[config.mk]
export PLATFORM = asap7
export DESIGN_NAME = wrr_out_sched
export DESIGN_NICKNAME = d
export VERILOG_FILES = /design/src/rtl/wrr_out_sched.sv
export SDC_FILE = /design/constraint.sdc
export NUM_CORES = 1
export LEC_CHECK = 0
export BUFFER_PORTS_ARGS = -buffer_cell BUFx4_ASAP7_75t_R
export CAP_MARGIN = 10
export CORE_MARGIN = 1
export CORE_UTILIZATION = 46
export CORNER = TC
export DETAILED_ROUTE_END_ITERATION = 12
export GPL_TIMING_DRIVEN = 0
export PLACE_DENSITY_LB_ADDON = 0.1
export REMOVE_ABC_BUFFERS = 1
export SYNTH_ARGS = -nofsm -noshare
export SYNTH_HDL_FRONTEND = slang
export SYNTH_SLANG_ARGS = --single-unit
[constraint.sdc]
# times in ps, capacitances in fF
create_clock -name iClk -period 450 [get_ports iClk]
set_input_delay 67.5 -clock iClk [delete_from_list [all_inputs] [get_ports iClk]]
set_output_delay 67.5 -clock iClk [all_outputs]
set_load 0.5 [all_outputs]
[src/rtl/wrr_out_sched.sv]
// rtl/wrr_out_sched.sv - four-port packet-granular weighted round-robin egress scheduler; optional packet counters under WRR_STAT_EN
module wrr_out_sched #(
    parameter int DATA_WIDTH = 32,
    parameter int WGT_WIDTH  = 4
) (
    input  logic                  iClk,
    input  logic                  iRst,
    input  logic [DATA_WIDTH-1:0] iData0,
    input  logic [DATA_WIDTH-1:0] iData1,
    input  logic [DATA_WIDTH-1:0] iData2,
    input  logic [DATA_WIDTH-1:0] iData3,
    input  logic                  iVld0,
    input  logic                  iVld1,
    input  logic                  iVld2,
    input  logic                  iVld3,
    input  logic                  iLast0,
    input  logic                  iLast1,
    input  logic                  iLast2,
    input  logic                  iLast3,
    output logic                  oRdy0,
    output logic                  oRdy1,
    output logic                  oRdy2,
    output logic                  oRdy3,
    input  logic [WGT_WIDTH-1:0]  iWeight0,
    input  logic [WGT_WIDTH-1:0]  iWeight1,
    input  logic [WGT_WIDTH-1:0]  iWeight2,
    input  logic [WGT_WIDTH-1:0]  iWeight3,
    output logic [DATA_WIDTH-1:0] oData,
    output logic                  oVld,
    output logic                  oLast,
`ifdef WRR_STAT_EN
    output logic [15:0]           oPktCnt0,
    output logic [15:0]           oPktCnt1,
    output logic [15:0]           oPktCnt2,
    output logic [15:0]           oPktCnt3,
`endif
    input  logic                  iRdy,
    output logic [3:0]            oGrant,
    output logic                  oBusy
);

    typedef enum logic {
        IDLE = 1'b0,
        XFER = 1'b1
    } state_t;

    logic [DATA_WIDTH-1:0] data_a [4];
    logic [WGT_WIDTH-1:0]  wgt_a  [4];
    logic [3:0]            vld_a;
    logic [3:0]            last_a;
    logic [3:0]            rdy_a;

    state_t               state_q, state_d;
    logic [1:0]           ptr_q, ptr_d;
    logic [WGT_WIDTH-1:0] credit_q, credit_d;
    logic [1:0]           gnt_q, gnt_d;
    logic [3:0]           grant_q, grant_d;
    logic                 busy_q, busy_d;

    logic                 sel_hit;
    logic                 sel_load;
    logic [1:0]           sel_port;
    logic                 eop_hs;

    assign data_a[0] = iData0;
    assign data_a[1] = iData1;
    assign data_a[2] = iData2;
    assign data_a[3] = iData3;
    assign wgt_a[0]  = iWeight0;
    assign wgt_a[1]  = iWeight1;
    assign wgt_a[2]  = iWeight2;
    assign wgt_a[3]  = iWeight3;
    assign vld_a     = {iVld3, iVld2, iVld1, iVld0};
    assign last_a    = {iLast3, iLast2, iLast1, iLast0};

    // Candidate selection: keep the current port while it has credit, else search onward from rPtr+1
    always_comb begin
        logic [1:0] idx;
        sel_hit  = 1'b0;
        sel_load = 1'b0;
        sel_port = ptr_q;
        idx      = ptr_q;
        if (vld_a[ptr_q] && (credit_q != '0)) begin
            sel_hit = 1'b1;
        end else begin
            for (int i = 1; i <= 4; i++) begin
                idx = ptr_q + 2'(i);
                if (!sel_hit && vld_a[idx] && (wgt_a[idx] != '0)) begin
                    sel_hit  = 1'b1;
                    sel_load = 1'b1;
                    sel_port = idx;
                end
            end
        end
    end

    // Egress pass-through of the granted port; ready is steered from iRdy only, never from any iVld
    always_comb begin
        oData = '0;
        oVld  = 1'b0;
        oLast = 1'b0;
        rdy_a = 4'b0000;
        if (state_q == XFER) begin
            oData        = data_a[gnt_q];
            oVld         = vld_a[gnt_q];
            oLast        = last_a[gnt_q];
            rdy_a[gnt_q] = iRdy;
        end
    end

    assign eop_hs = oVld & iRdy & oLast;
    assign oRdy0  = rdy_a[0];
    assign oRdy1  = rdy_a[1];
    assign oRdy2  = rdy_a[2];
    assign oRdy3  = rdy_a[3];
    assign oGrant = grant_q;
    assign oBusy  = busy_q;

    // Next-state: grant on a hit in IDLE, release and spend one credit on the accepted last beat
    always_comb begin
        state_d  = state_q;
        ptr_d    = ptr_q;
        credit_d = credit_q;
        gnt_d    = gnt_q;
        grant_d  = grant_q;
        busy_d   = busy_q;
        case (state_q)
            IDLE: begin
                if (sel_hit) begin
                    state_d = XFER;
                    gnt_d   = sel_port;
                    ptr_d   = sel_port;
                    grant_d = 4'b0001 << sel_port;
                    busy_d  = 1'b1;
                    if (sel_load) begin
                        credit_d = wgt_a[sel_port];
                    end
                end
            end
            XFER: begin
                if (eop_hs) begin
                    state_d  = IDLE;
                    grant_d  = 4'b0000;
                    busy_d   = 1'b0;
                    credit_d = (credit_q != '0) ? credit_q - 1'b1 : '0;
                end
            end
            default: begin
                state_d = IDLE;
                grant_d = 4'b0000;
                busy_d  = 1'b0;
            end
        endcase
    end

    // Scheduler state registers; rPtr resets to 3 so the first search starts at port 0
    always_ff @(posedge iClk) begin
        if (iRst) begin
            state_q  <= IDLE;
            ptr_q    <= 2'd3;
            credit_q <= '0;
            gnt_q    <= 2'd0;
            grant_q  <= 4'b0000;
            busy_q   <= 1'b0;
        end else begin
            state_q  <= state_d;
            ptr_q    <= ptr_d;
            credit_q <= credit_d;
            gnt_q    <= gnt_d;
            grant_q  <= grant_d;
            busy_q   <= busy_d;
        end
    end

`ifdef WRR_STAT_EN
    logic [15:0] pkt_cnt_q [4];
    logic [15:0] pkt_cnt_d [4];

    // Per-port count of packets completed on egress, wrapping at 16 bits
    always_comb begin
        for (int i = 0; i < 4; i++) begin
            pkt_cnt_d[i] = pkt_cnt_q[i];
        end
        if (eop_hs) begin
            pkt_cnt_d[gnt_q] = pkt_cnt_q[gnt_q] + 16'd1;
        end
    end

    // Packet counter registers
    always_ff @(posedge iClk) begin
        for (int i = 0; i < 4; i++) begin
            if (iRst) begin
                pkt_cnt_q[i] <= '0;
            end else begin
                pkt_cnt_q[i] <= pkt_cnt_d[i];
            end
        end
    end

    assign oPktCnt0 = pkt_cnt_q[0];
    assign oPktCnt1 = pkt_cnt_q[1];
    assign oPktCnt2 = pkt_cnt_q[2];
    assign oPktCnt3 = pkt_cnt_q[3];
`endif

endmodule

==> metrics.txt, run 1 <==
distinct cell type count after synthesis=34; Buffers on Ports=197; TritonCTS clock tree=built; largest net degree at the start of global routing=between 40 and 50; Max Cap Viol=0; drt via density=6.936; total internal power=474.7 uW; number of H-tree branching levels=1; Primary FF master, synth=DFFHQNx1_ASAP7_75t_R; final instance area=62.64 um^2; Die Wd=11.50 um; wire length of the first global-routing pass=2087 um; maximum operating frequency=2.337 GHz; cell family contributing the most delay on the critical path=buffers and inverters; register bit total from synthesis=14; Setup crit start=gnt_q[0]; average footprint of a synthesized cell=0.1003 um^2; height of the die=11.50 um; unrepaired setup endpoints after global routing=no; starting utilization of the core area=between 40% and 50%; half-perimeter wire length after placement=between 1000 and 1500 um; commonest cells in the synthesized netlist=AO21x1_ASAP7_75t_R, AND2x2_ASAP7_75t_R, OA211x2_ASAP7_75t_R, OR2x2_ASAP7_75t_R, BUFx2_ASAP7_75t_R; sequential cell fraction of total power=12.9%; number of sinks driven by the clock tree=14; cell area after synthesis=41.54 um^2; power density over the cells=13,010 nW/um^2; total I/O pin count=198; portion of synthesized cell area occupied by the leading cell type=16.43%; standard cell core area=86.75 um^2; worst-path cell chain=BUFx12f, BUFx12f, INVx3, BUFx16f, AO21x1, OR2x2, OA211x2, BUFx4; worst path required time=approximately 380 ps; global-route usage over all layers=11.86%; post-route antenna net violation count=0; Hold Crit Start=iRst; Worst VDD drop=0.004930 V; portion of the post-synthesis area used by sequential elements=under 10%; clock insertion delay at the later pin of the skew report=between 40 and 50 ps; count of antenna diodes in the layout=0; hold buffer count at cts=0; worst hold-check path type=in -> reg; delay of the slowest critical-path stage=67 ps; worst endpoint data arrival time=360 ps; via count of the first global-routing pass=roughly 4,300; First DRT Iteration DRCs=119; largest cells by area after synthesis=AO21x1_ASAP7_75t_R, AND2x2_ASAP7_75t_R, OA211x2_ASAP7_75t_R; final-report hold violation count=0; # DRC=0; routability-driven placement congestion ratio=just under 0.6; clock-pin slew on the worst setup and hold paths=27 ps; master cell of the clock root buffer=BUFx2_ASAP7_75t_R; worst slack on hold paths=45.33 ps; clock group share of total power=2.6%; final routed wire length divided by cell count=between 2 and 2.5 um; cts bufs inserted=3; result of the run=finished, final reports clean; power share of the combinational group=between 80 and 90%; worst setup path category=reg -> out; overall power=815.0 uW; grt ovf=0; total leakage power=61.71 nW; headroom to the max-slew limit=56.89%; final worst path period need=427.9 ps; library cell with the highest instance count after synthesis=AO21x1_ASAP7_75t_R; total number of vias=about 4,500; total of fill cells in the finished design=513; ratio of cells with drive above 1 in the final layout=between 60 and 70%; DR pass1 iterations=4; CTS max path bufs=2; fraction of power spent switching nets=41.74%; sum of negative setup slack=0 ps; source of the worst register-to-register timing path=gnt_q[1]; endpoint class of the critical path=output port; share of the core filled with cells in the final layout=between 70% and 80%; number of buffers and inverters on the critical path=5; transition time of the tightest slew-check pin=138.0 ps; cell repeated most along the worst path=BUFx12f_ASAP7_75t_R; Finish-stage setup viols=0; net load switching power=340.2 uW; largest fanout on the critical path=between 40 and 50; instance area at placement=62.04 um^2; total wire length=1348 um; final cycle utilization of the critical path=95.10%; minimum setup slack among reg-to-reg paths=between 20 and 30 ps; cell taking the most area after synthesis=AO21x1_ASAP7_75t_R; fin nets=roughly 740; area enclosed by the die boundary=132.3 um^2; final worst clock skew=3.745 ps; Yosys warning total=1; synthesized instance count=between 400 and 500; cell type of the slowest stage on the worst timing path=DFFHQNx2_ASAP7_75t_R; Std-Cell Rows=34; Synth async-reset ratio=0%; area delta synth->final=50.79%; CP startpoint kind=flop; number of max-slew violations in the final report=0
-- kinds of logic after synthesis --
group	synth area share (%)
AO/OA/AOI/OAI	41.94
flip-flops	9.828
AND/OR/NAND/NOR	38.89
buffers and inverters	8.178
XOR/XNOR	1.158
-- worst reg2reg max path, delay by kind of cell, from the launching register on --
kind	cells	stage delay, ps
AO/OA/AOI/OAI	4	151
buffers and inverters	1	53
flip-flops	1	110
AND/OR/NAND/NOR	3	101
-- repair_timing --
action	in CTS	in global routing
gates resized for setup	5	2
setup endpoints to repair	46	1
setup buffers	2	0
hold endpoints to repair	0	0
-- area by class of cell --
class	count	area (um^2)	area share (%)
clock buffers	4	0.2916	0.4655
inverters	21	1.021	1.629
multi-input cells	346	34.06	54.38
flip-flops and latches	14	4.126	6.588
well taps	68	1.983	3.166
repair buffers	202	21.16	33.78
-- metrics by stage --
step / instances / setup WS [ps]
floorplan: 381 / -217.0
global placement: 646 / -356.2
detailed placement: 649 / -168.6
CTS: 655 / 15.41
global route: 655 / 8.640
finish: 655 / 22.06
-- flip-flops by register name, indices dropped and copies added, names as in the netlist --
register and count:
credit_q 4, state_q 1, gnt_q 2, oBusy 1
ptr_q 2, oGrant 4
-- layer usage --
metal / global-route usage (%) / vias to the layer above / wire length, um
M3: 21.81 / 378 / 596
M4: 6.127 / 130 / 181
M7: 0 / - / 0
M6: 0 / 0 / 0
M2: 22.87 / 2220 / 419
M5: 8.006 / 0 / 150
M1: - / 1815 / -
-- final timing paths --
check | end | depth (start not counted)
min reg2reg | oGrant[0] | 2
max reg2reg | credit_q[1] | 8
min | oGrant[3] | 2
max | oData[24] | 8
-- power by group through the flow --
| stage | clock [mW] | combinational (mW) | sequential [mW] |
|---|---|---|---|
| global placement | 0 | 0.644 | 0.128 |
| CTS | 0.0211 | 0.689 | 0.105 |
| finish | 0.0213 | 0.689 | 0.105 |
| global route | 0.0220 | 0.718 | 0.108 |
| detailed placement | 0 | 0.678 | 0.112 |
| floorplan | 0 | 0.497 | 0.117 |
-- cell usage in the layout (no fill, tap or decap), types with 2 or more instances in the layout --
cell                  synthesis  layout
OR3x1_ASAP7_75t_R            18      18
OR4x1_ASAP7_75t_R             5       5
DFFHQNx1_ASAP7_75t_R         14      12
NOR2x1_ASAP7_75t_R           14      14
OAI21x1_ASAP7_75t_R           8       8
AND3x1_ASAP7_75t_R           12      12
OA21x2_ASAP7_75t_R           15      15
OR2x2_ASAP7_75t_R            38      38
BUFx12f_ASAP7_75t_R           0       2
AND4x1_ASAP7_75t_R            6       6
NAND2x1_ASAP7_75t_R          10      10
INVx1_ASAP7_75t_R            20      17
BUFx2_ASAP7_75t_R            29       4
OA31x2_ASAP7_75t_R            4       4
AO32x1_ASAP7_75t_R            3       3
XOR2x2_ASAP7_75t_R            2       2
AOI211x1_ASAP7_75t_R          2       2
AND2x2_ASAP7_75t_R           72      72
AO21x1_ASAP7_75t_R           78      78
AO221x1_ASAP7_75t_R           2       2
INVx2_ASAP7_75t_R             1       2
BUFx4_ASAP7_75t_R             0     197
AOI21x1_ASAP7_75t_R           6       6
OA211x2_ASAP7_75t_R          40      40
(Power assumes the default switching activity.)
==> run 2: changes to the inputs <==
Settings changed: ABC_AREA from default to 1, CTS_BUF_LIST from default to BUFx8_ASAP7_75t_R BUFx16f_ASAP7_75t_R.
==> metrics.txt, run 2 <==
Synth async-reset ratio=0% (unchanged); First DRT Iteration DRCs=57 (was 119); ratio of cells with drive above 1 in the final layout=51.43% (was 66.44%); area delta synth->final=51.60% (was 50.79%); standard cell core area=85.26 um^2 (was 86.75 um^2); Finish-stage setup viols=0 (unchanged); CTS max path bufs=2 (unchanged); worst path required time=479 ps (was 383 ps); final cycle utilization of the critical path=95.11% (was 95.10%); source of the worst register-to-register timing path=ptr_q[0] (was gnt_q[1]); height of the die=11.34 um (was 11.50 um); clock group share of total power=5.5% (was 2.6%); Buffers on Ports=197 (unchanged); final worst clock skew=1.311 ps (was 3.745 ps); largest net degree at the start of global routing=40 (was 42); net load switching power=401.2 uW (was 340.2 uW); power density over the cells=12,850 nW/um^2 (was 13,010 nW/um^2); CP startpoint kind=flop (unchanged); number of max-slew violations in the final report=0 (unchanged); DR pass1 iterations=2 (was 4); drt via density=7.027 (was 6.936); most frequent cells in the layout=BUFx4_ASAP7_75t_R, AO22x1_ASAP7_75t_R, AOI21x1_ASAP7_75t_R (was BUFx4_ASAP7_75t_R, AO21x1_ASAP7_75t_R, AND2x2_ASAP7_75t_R); TritonCTS clock tree=built (unchanged); worst endpoint data arrival time=457 ps (was 360 ps); pre-CTS setup slack=-49.58 ps (was -168.6 ps); number of sinks driven by the clock tree=14 (unchanged); portion of synthesized cell area occupied by the leading cell type=21.58% (was 16.43%); Std-Cell Rows=34 (unchanged); unrepaired setup endpoints after global routing=no (unchanged); library cell with the highest instance count after synthesis=AO22x1_ASAP7_75t_R (was AO21x1_ASAP7_75t_R); sum of negative setup slack=0 ps (unchanged); worst hold-check path type=in -> reg (unchanged); starting utilization of the core area=47.06% (was 47.88%); clock insertion delay at the later pin of the skew report=43 ps (about the same); maximum operating frequency=2.337 GHz (about the same); portion of the post-synthesis area used by sequential elements=10.17% (was 9.828%); routability-driven placement congestion ratio=0.5521 (was 0.5946); share of the core filled with cells in the final layout=71.34% (was 72.20%); leading cell type in the layout, fill and taps excluded=BUFx4_ASAP7_75t_R (unchanged); result of the run=finished, final reports clean (unchanged); sequential cell fraction of total power=11.3% (was 12.9%); fraction of power spent switching nets=51.35% (was 41.74%); total internal power=380.1 uW (was 474.7 uW); hold buffer count at cts=0 (unchanged); hold-critical path endpoint=oGrant[2] (was oGrant[3]); cts bufs inserted=3 (unchanged); largest cells by area after synthesis=AO22x1_ASAP7_75t_R, AOI21x1_ASAP7_75t_R, DFFHQNx1_ASAP7_75t_R (was AO21x1_ASAP7_75t_R, AND2x2_ASAP7_75t_R, OA211x2_ASAP7_75t_R); wire length of the first global-routing pass=2035 um (was 2087 um); Max Cap Viol=0 (unchanged); final-report hold violation count=0 (unchanged); cell taking the most area after synthesis=AO22x1_ASAP7_75t_R (was AO21x1_ASAP7_75t_R); via count of the first global-routing pass=3,847 (was 4,338); count of antenna diodes in the layout=0 (unchanged); global-route usage over all layers=12.65% (was 11.86%); endpoint class of the critical path=flop (was output port); register bit total from synthesis=14 (unchanged); depth of the most critical reg-to-reg path=12 (was 8); grt ovf=0 (unchanged); total I/O pin count=198 (unchanged); final worst path period need=428.0 ps (was 427.9 ps); cell depth of the worst hold path=2 (unchanged); clock-pin slew on the worst setup and hold paths=13 ps (was 27 ps); transition time of the tightest slew-check pin=202.3 ps (was 138.0 ps); Primary FF master, synth=DFFHQNx1_ASAP7_75t_R (unchanged); Die Wd=11.34 um (was 11.50 um); synthesized instance count=344 (was 414); number of H-tree branching levels=1 (unchanged); number of cells in the design after placement=586 (was 649); minimum setup slack among reg-to-reg paths=22 ps (was 27 ps); average footprint of a synthesized cell=0.1166 um^2 (was 0.1003 um^2); final routed wire length divided by cell count=2.354 um (was 2.058 um); R2R Path End=ptr_q[1] (was credit_q[1]); worst setup path category=reg -> reg (was reg -> out); Hold Crit Start=iRst (unchanged); # DRC=0 (unchanged); minimum setup slack in the final design=22.02 ps (was 22.06 ps); fin nets=679 (was 743); headroom to the max-slew limit=36.79% (was 56.89%); final cell count without fillers=591 (was 655); master cell of the clock root buffer=BUFx8_ASAP7_75t_R (was BUFx2_ASAP7_75t_R); distinct cell type count after synthesis=30 (was 34); Yosys warning total=1 (unchanged); Worst VDD drop=0.004570 V (was 0.004930 V); cell area after synthesis=40.12 um^2 (was 41.54 um^2); half-perimeter wire length after placement=1152 um (was 1113 um); commonest cells in the synthesized netlist=AO22x1_ASAP7_75t_R, AOI21x1_ASAP7_75t_R, OA21x2_ASAP7_75t_R, OAI21x1_ASAP7_75t_R, INVx1_ASAP7_75t_R (was AO21x1_ASAP7_75t_R, AND2x2_ASAP7_75t_R, OA211x2_ASAP7_75t_R, OR2x2_ASAP7_75t_R, BUFx2_ASAP7_75t_R); largest fanout on the critical path=11 (was 41); post-route antenna net violation count=0 (unchanged); area enclosed by the die boundary=128.6 um^2 (was 132.3 um^2); total wire length=1391 um (was 1348 um); total leakage power=54.55 nW (was 61.71 nW); total number of vias=4,153 (was 4,543); power share of the combinational group=83.2% (was 84.5%)
==> run 2: kinds of logic (layout without fill, tap and decap cells) <==
logic type	after synthesis	in the layout	synth area share, %
compound gates	176	176	52.73
xor+xnor	1	1	0.4360
buf+inv	55	234	9.920
flops	14	14	10.17
simple gates	98	98	26.74
==> run 2: cell type report <==
class / instances / area, um^2
fill: 487 / 24.44
timing repair buffer: 198 / 20.19
sequential: 14 / 4.097
inverter: 32 / 1.793
clock buffer: 4 / 0.6998
tap: 68 / 1.983
multi-input combinational: 275 / 32.06
==> run 2: worst max path at each step <==
stage,from,end,slack (ps),depth (start not counted)
final,ptr_q[0],ptr_q[1],22,12
after global routing,ptr_q[0],ptr_q[1],10,12
after CTS,ptr_q[0],ptr_q[1],24,12
after detailed placement,ptr_q[0],oGrant[3],-50,12
after global placement,ptr_q[0],oGrant[1],-43,12
after floorplan,ptr_q[0],oGrant[3],-7,12
==> run 2: layer usage <==
layer	GRT usage [%]	vias up	share of wire [%]	routed length, um
M3	25.20	315	44	618
M5	4.231	0	7.8	108
M6	0	0	0	0
M2	27.08	2109	33	464
M1	-	1606	-	-
M4	5.075	123	14	200
M7	0	-	0	0
==> run 2: repair_timing <==
action                     in CTS  in global routing
setup buffers                   1                  0
setup endpoints to repair      45                  0
gates resized for setup         2                  0
==> run 2: worst max-delay path, cell delays in order (launching register included) <==
cell and delay (ps):
DFFHQNx2_ASAP7_75t_R 104, XNOR2x1_ASAP7_75t_R 60, INVx4_ASAP7_75t_R 23, OAI21x1_ASAP7_75t_R 23
NAND2x2_ASAP7_75t_R 25, NOR2x2_ASAP7_75t_R 20, NAND2x2_ASAP7_75t_R 16, NOR2x1_ASAP7_75t_R 15
AO21x2_ASAP7_75t_R 55, INVx4_ASAP7_75t_R 23, NAND2x2_ASAP7_75t_R 12, AND2x2_ASAP7_75t_R 24
OAI21x1_ASAP7_75t_R 8
==> run 2: power groups by stage <==
| stage | combinational, mW | sequential [mW] | clock, mW |
|---|---|---|---|
| after global placement | 0.645 | 0.0888 | 0 |
| after floorplan | 0.492 | 0.0867 | 0 |
| after detailed placement | 0.651 | 0.0892 | 0 |
| after CTS | 0.651 | 0.0886 | 0.0429 |
| after global routing | 0.680 | 0.0899 | 0.0441 |
| final | 0.650 | 0.0886 | 0.0427 |
==> run 2: per-stage QoR <==
step / power [mW] / cell area [um^2] / hold WS, ps
2_1_floorplan: 0.5787 / 37.92 / 62.21
3_3_place_gp: 0.7341 / 60.01 / 70.67
3_5_place_dp: 0.7401 / 60.01 / 74.06
4_1_cts: 0.7829 / 60.83 / 48.44
5_1_grt: 0.8136 / 60.83 / 48.35
6_report: 0.7814 / 60.83 / 48.79
==> run 3: changes to the inputs <==
--- a/config.mk
+++ b/config.mk
@@ -15,3 +15,2 @@
 export DETAILED_ROUTE_END_ITERATION = 12
-export GPL_TIMING_DRIVEN = 0
 export PLACE_DENSITY_LB_ADDON = 0.1
==> constraint.sdc (replaced) <==
# times in ps, capacitances in fF
create_clock -name iClk -period 450 [get_ports iClk]
set_input_delay 90 -clock iClk [delete_from_list [all_inputs] [get_ports iClk]]
set_output_delay 90 -clock iClk [all_outputs]
set_load 0.5 [all_outputs]
==> metrics.txt, run 3 (synthesis gave the netlist of run 2 again) <==
post-route antenna net violation count=0 (unchanged); hold buffer count at cts=0 (unchanged); worst setup path category=reg -> out (was reg -> reg); clock-pin slew on the worst setup and hold paths=13 ps (about the same); headroom to the max-slew limit=62.88% (was 36.79%); M4 wirelength from detailed routing=201 um (was 200 um); global-route usage over all layers=13.23% (was 12.65%); final-report hold violation count=0 (unchanged); Reg area=4.082 um^2 (was 4.097 um^2); Buffers on Ports=197 (unchanged); leading cell type in the layout, fill and taps excluded=BUFx4_ASAP7_75t_R (unchanged); drt via density=7.033 (was 7.027); share of the core filled with cells in the final layout=72.02% (was 71.34%); TritonCTS clock tree=built (unchanged); via count of the first global-routing pass=3,961 (was 3,847); final worst path period need=391.5 ps (was 428.0 ps); total number of vias=4,206 (was 4,153); starting utilization of the core area=47.06% (unchanged); half-perimeter wire length after placement=1201 um (was 1152 um); total area of multi-input combinational cells=32.06 um^2 (unchanged); clock insertion delay at the later pin of the skew report=44 ps (was 43 ps); number of H-tree branching levels=1 (unchanged); # DRC=0 (unchanged); total wire length=1432 um (was 1391 um); Die Wd=11.34 um (unchanged); Std-Cell Rows=34 (unchanged); worst hold-check path type=reg -> reg (was in -> reg); final routed wire length divided by cell count=2.395 um (was 2.354 um); final instance area=61.41 um^2 (was 60.83 um^2); area delta synth->final=53.05% (was 51.60%); routed length on M3=642 um (was 618 um); endpoint class of the critical path=output port (was flop); unrepaired setup endpoints after global routing=no (unchanged); Worst VDD drop=0.005311 V (was 0.004570 V); CP startpoint kind=flop (unchanged); height of the die=11.34 um (unchanged); standard cell core area=85.26 um^2 (unchanged); M2 Wirelength=473 um (was 464 um); total leakage power=55.41 nW (was 54.55 nW); master cell of the clock root buffer=BUFx8_ASAP7_75t_R (unchanged); Finish-stage setup viols=0 (unchanged); number of sinks driven by the clock tree=14 (unchanged); routability-driven placement congestion ratio=0.5663 (was 0.5521); total I/O pin count=198 (unchanged); largest net degree at the start of global routing=36 (was 40); largest fanout on the critical path=26 (was 11); fin nets=686 (was 679); worst path required time=360 ps (was 479 ps); area enclosed by the die boundary=128.6 um^2 (unchanged); First DRT Iteration DRCs=82 (was 57); maximum operating frequency=2.554 GHz (was 2.337 GHz); final cycle utilization of the critical path=87.01% (was 95.11%); final worst clock skew=1.205 ps (was 1.311 ps); ratio of cells with drive above 1 in the final layout=51.70% (was 51.43%); wire length of the first global-routing pass=2119 um (was 2035 um); count of antenna diodes in the layout=0 (unchanged); CTS max path bufs=2 (unchanged); power density over the cells=12,890 nW/um^2 (was 12,850 nW/um^2); transition time of the tightest slew-check pin=118.8 ps (was 202.3 ps); instance area at placement=60.71 um^2 (was 60.01 um^2); most frequent cells in the layout=BUFx4_ASAP7_75t_R, AO22x1_ASAP7_75t_R, AOI21x1_ASAP7_75t_R (unchanged); result of the run=finished, final reports clean (unchanged); worst endpoint data arrival time=302 ps (was 457 ps); number of max-slew violations in the final report=0 (unchanged); grt ovf=0 (unchanged); cells resized by post-CTS repair=0 (was 2); number of setup buffers added after CTS=0 (was 1); DR pass1 iterations=3 (was 2); total of fill cells in the finished design=503 (was 487); cts bufs inserted=3 (unchanged); Max Cap Viol=0 (unchanged)
[run 3: changes by cell type in the layout (fill, tap and decap cells not counted), sizes merged]
cell  delta
BUF      +7
[run 3: worst paths after layout]
kind | start | endpoint | slack, ps | cells after the start
max | gnt_q[1] | oData[12] | 58 | 6
min | ptr_q[1] | ptr_q[1] | 68 | 1
max reg2reg | ptr_q[1] | ptr_q[1] | 65 | 12
min reg2reg | ptr_q[1] | ptr_q[1] | 68 | 1
[run 3: stage by stage]
| step | setup WS (ps) | instances | total power, mW | hold slack (ps) | TNS (ps) |
|---|---|---|---|---|---|
| floorplan | -7.267 | 321 | 0.5787 | 66.90 | -14.05 |
| global placement | 58.89 | 594 | 0.7407 | 68.04 | 0 |
| detailed placement | 52.60 | 594 | 0.7462 | 68.61 | 0 |
| CTS | 60.35 | 598 | 0.7925 | 68.83 | 0 |
| global route | 48.27 | 598 | 0.8243 | 71.48 | 0 |
| finish | 58.47 | 598 | 0.7914 | 68.03 | 0 |
[run 3: worst max-delay path, cell delays in order, from the launching register on]
cell and delay (ps):
DFFHQNx1_ASAP7_75t_R 58, INVx1_ASAP7_75t_R 25, NOR2x1_ASAP7_75t_R 36, BUFx3_ASAP7_75t_R 48, AO22x1_ASAP7_75t_R 37, OA21x2_ASAP7_75t_R 24, BUFx4_ASAP7_75t_R 25
[run 3: final cells by class]
class                      instances  area share, %
tap                               68          3.229
timing repair buffer             205          33.88
multi-input combinational        275          52.21
inverter                          32          2.896
sequential                        14          6.648
clock buffer                       4          1.140
[run 3: power breakdown]
part           internal [mW]  total (mW)  switching (mW)  leakage [nW]
registers             0.0652      0.0756          0.0104          3.15
logic                  0.289       0.672           0.383          51.3
clock network         0.0300      0.0440          0.0140         0.955
total                  0.384       0.791           0.407          55.4
[run 3: metal layers]
| layer | part of all wire (%) | vias to the layer above | global-route usage [%] |
|---|---|---|---|
| M1 | - | 1619 | - |
| M2 | 33 | 2144 | 27.54 |
| M3 | 45 | 329 | 27.31 |
| M4 | 14 | 114 | 5.043 |
| M5 | 7.9 | 0 | 4.330 |
| M6 | 0 | 0 | 0 |
| M7 | 0 | - | 0 |
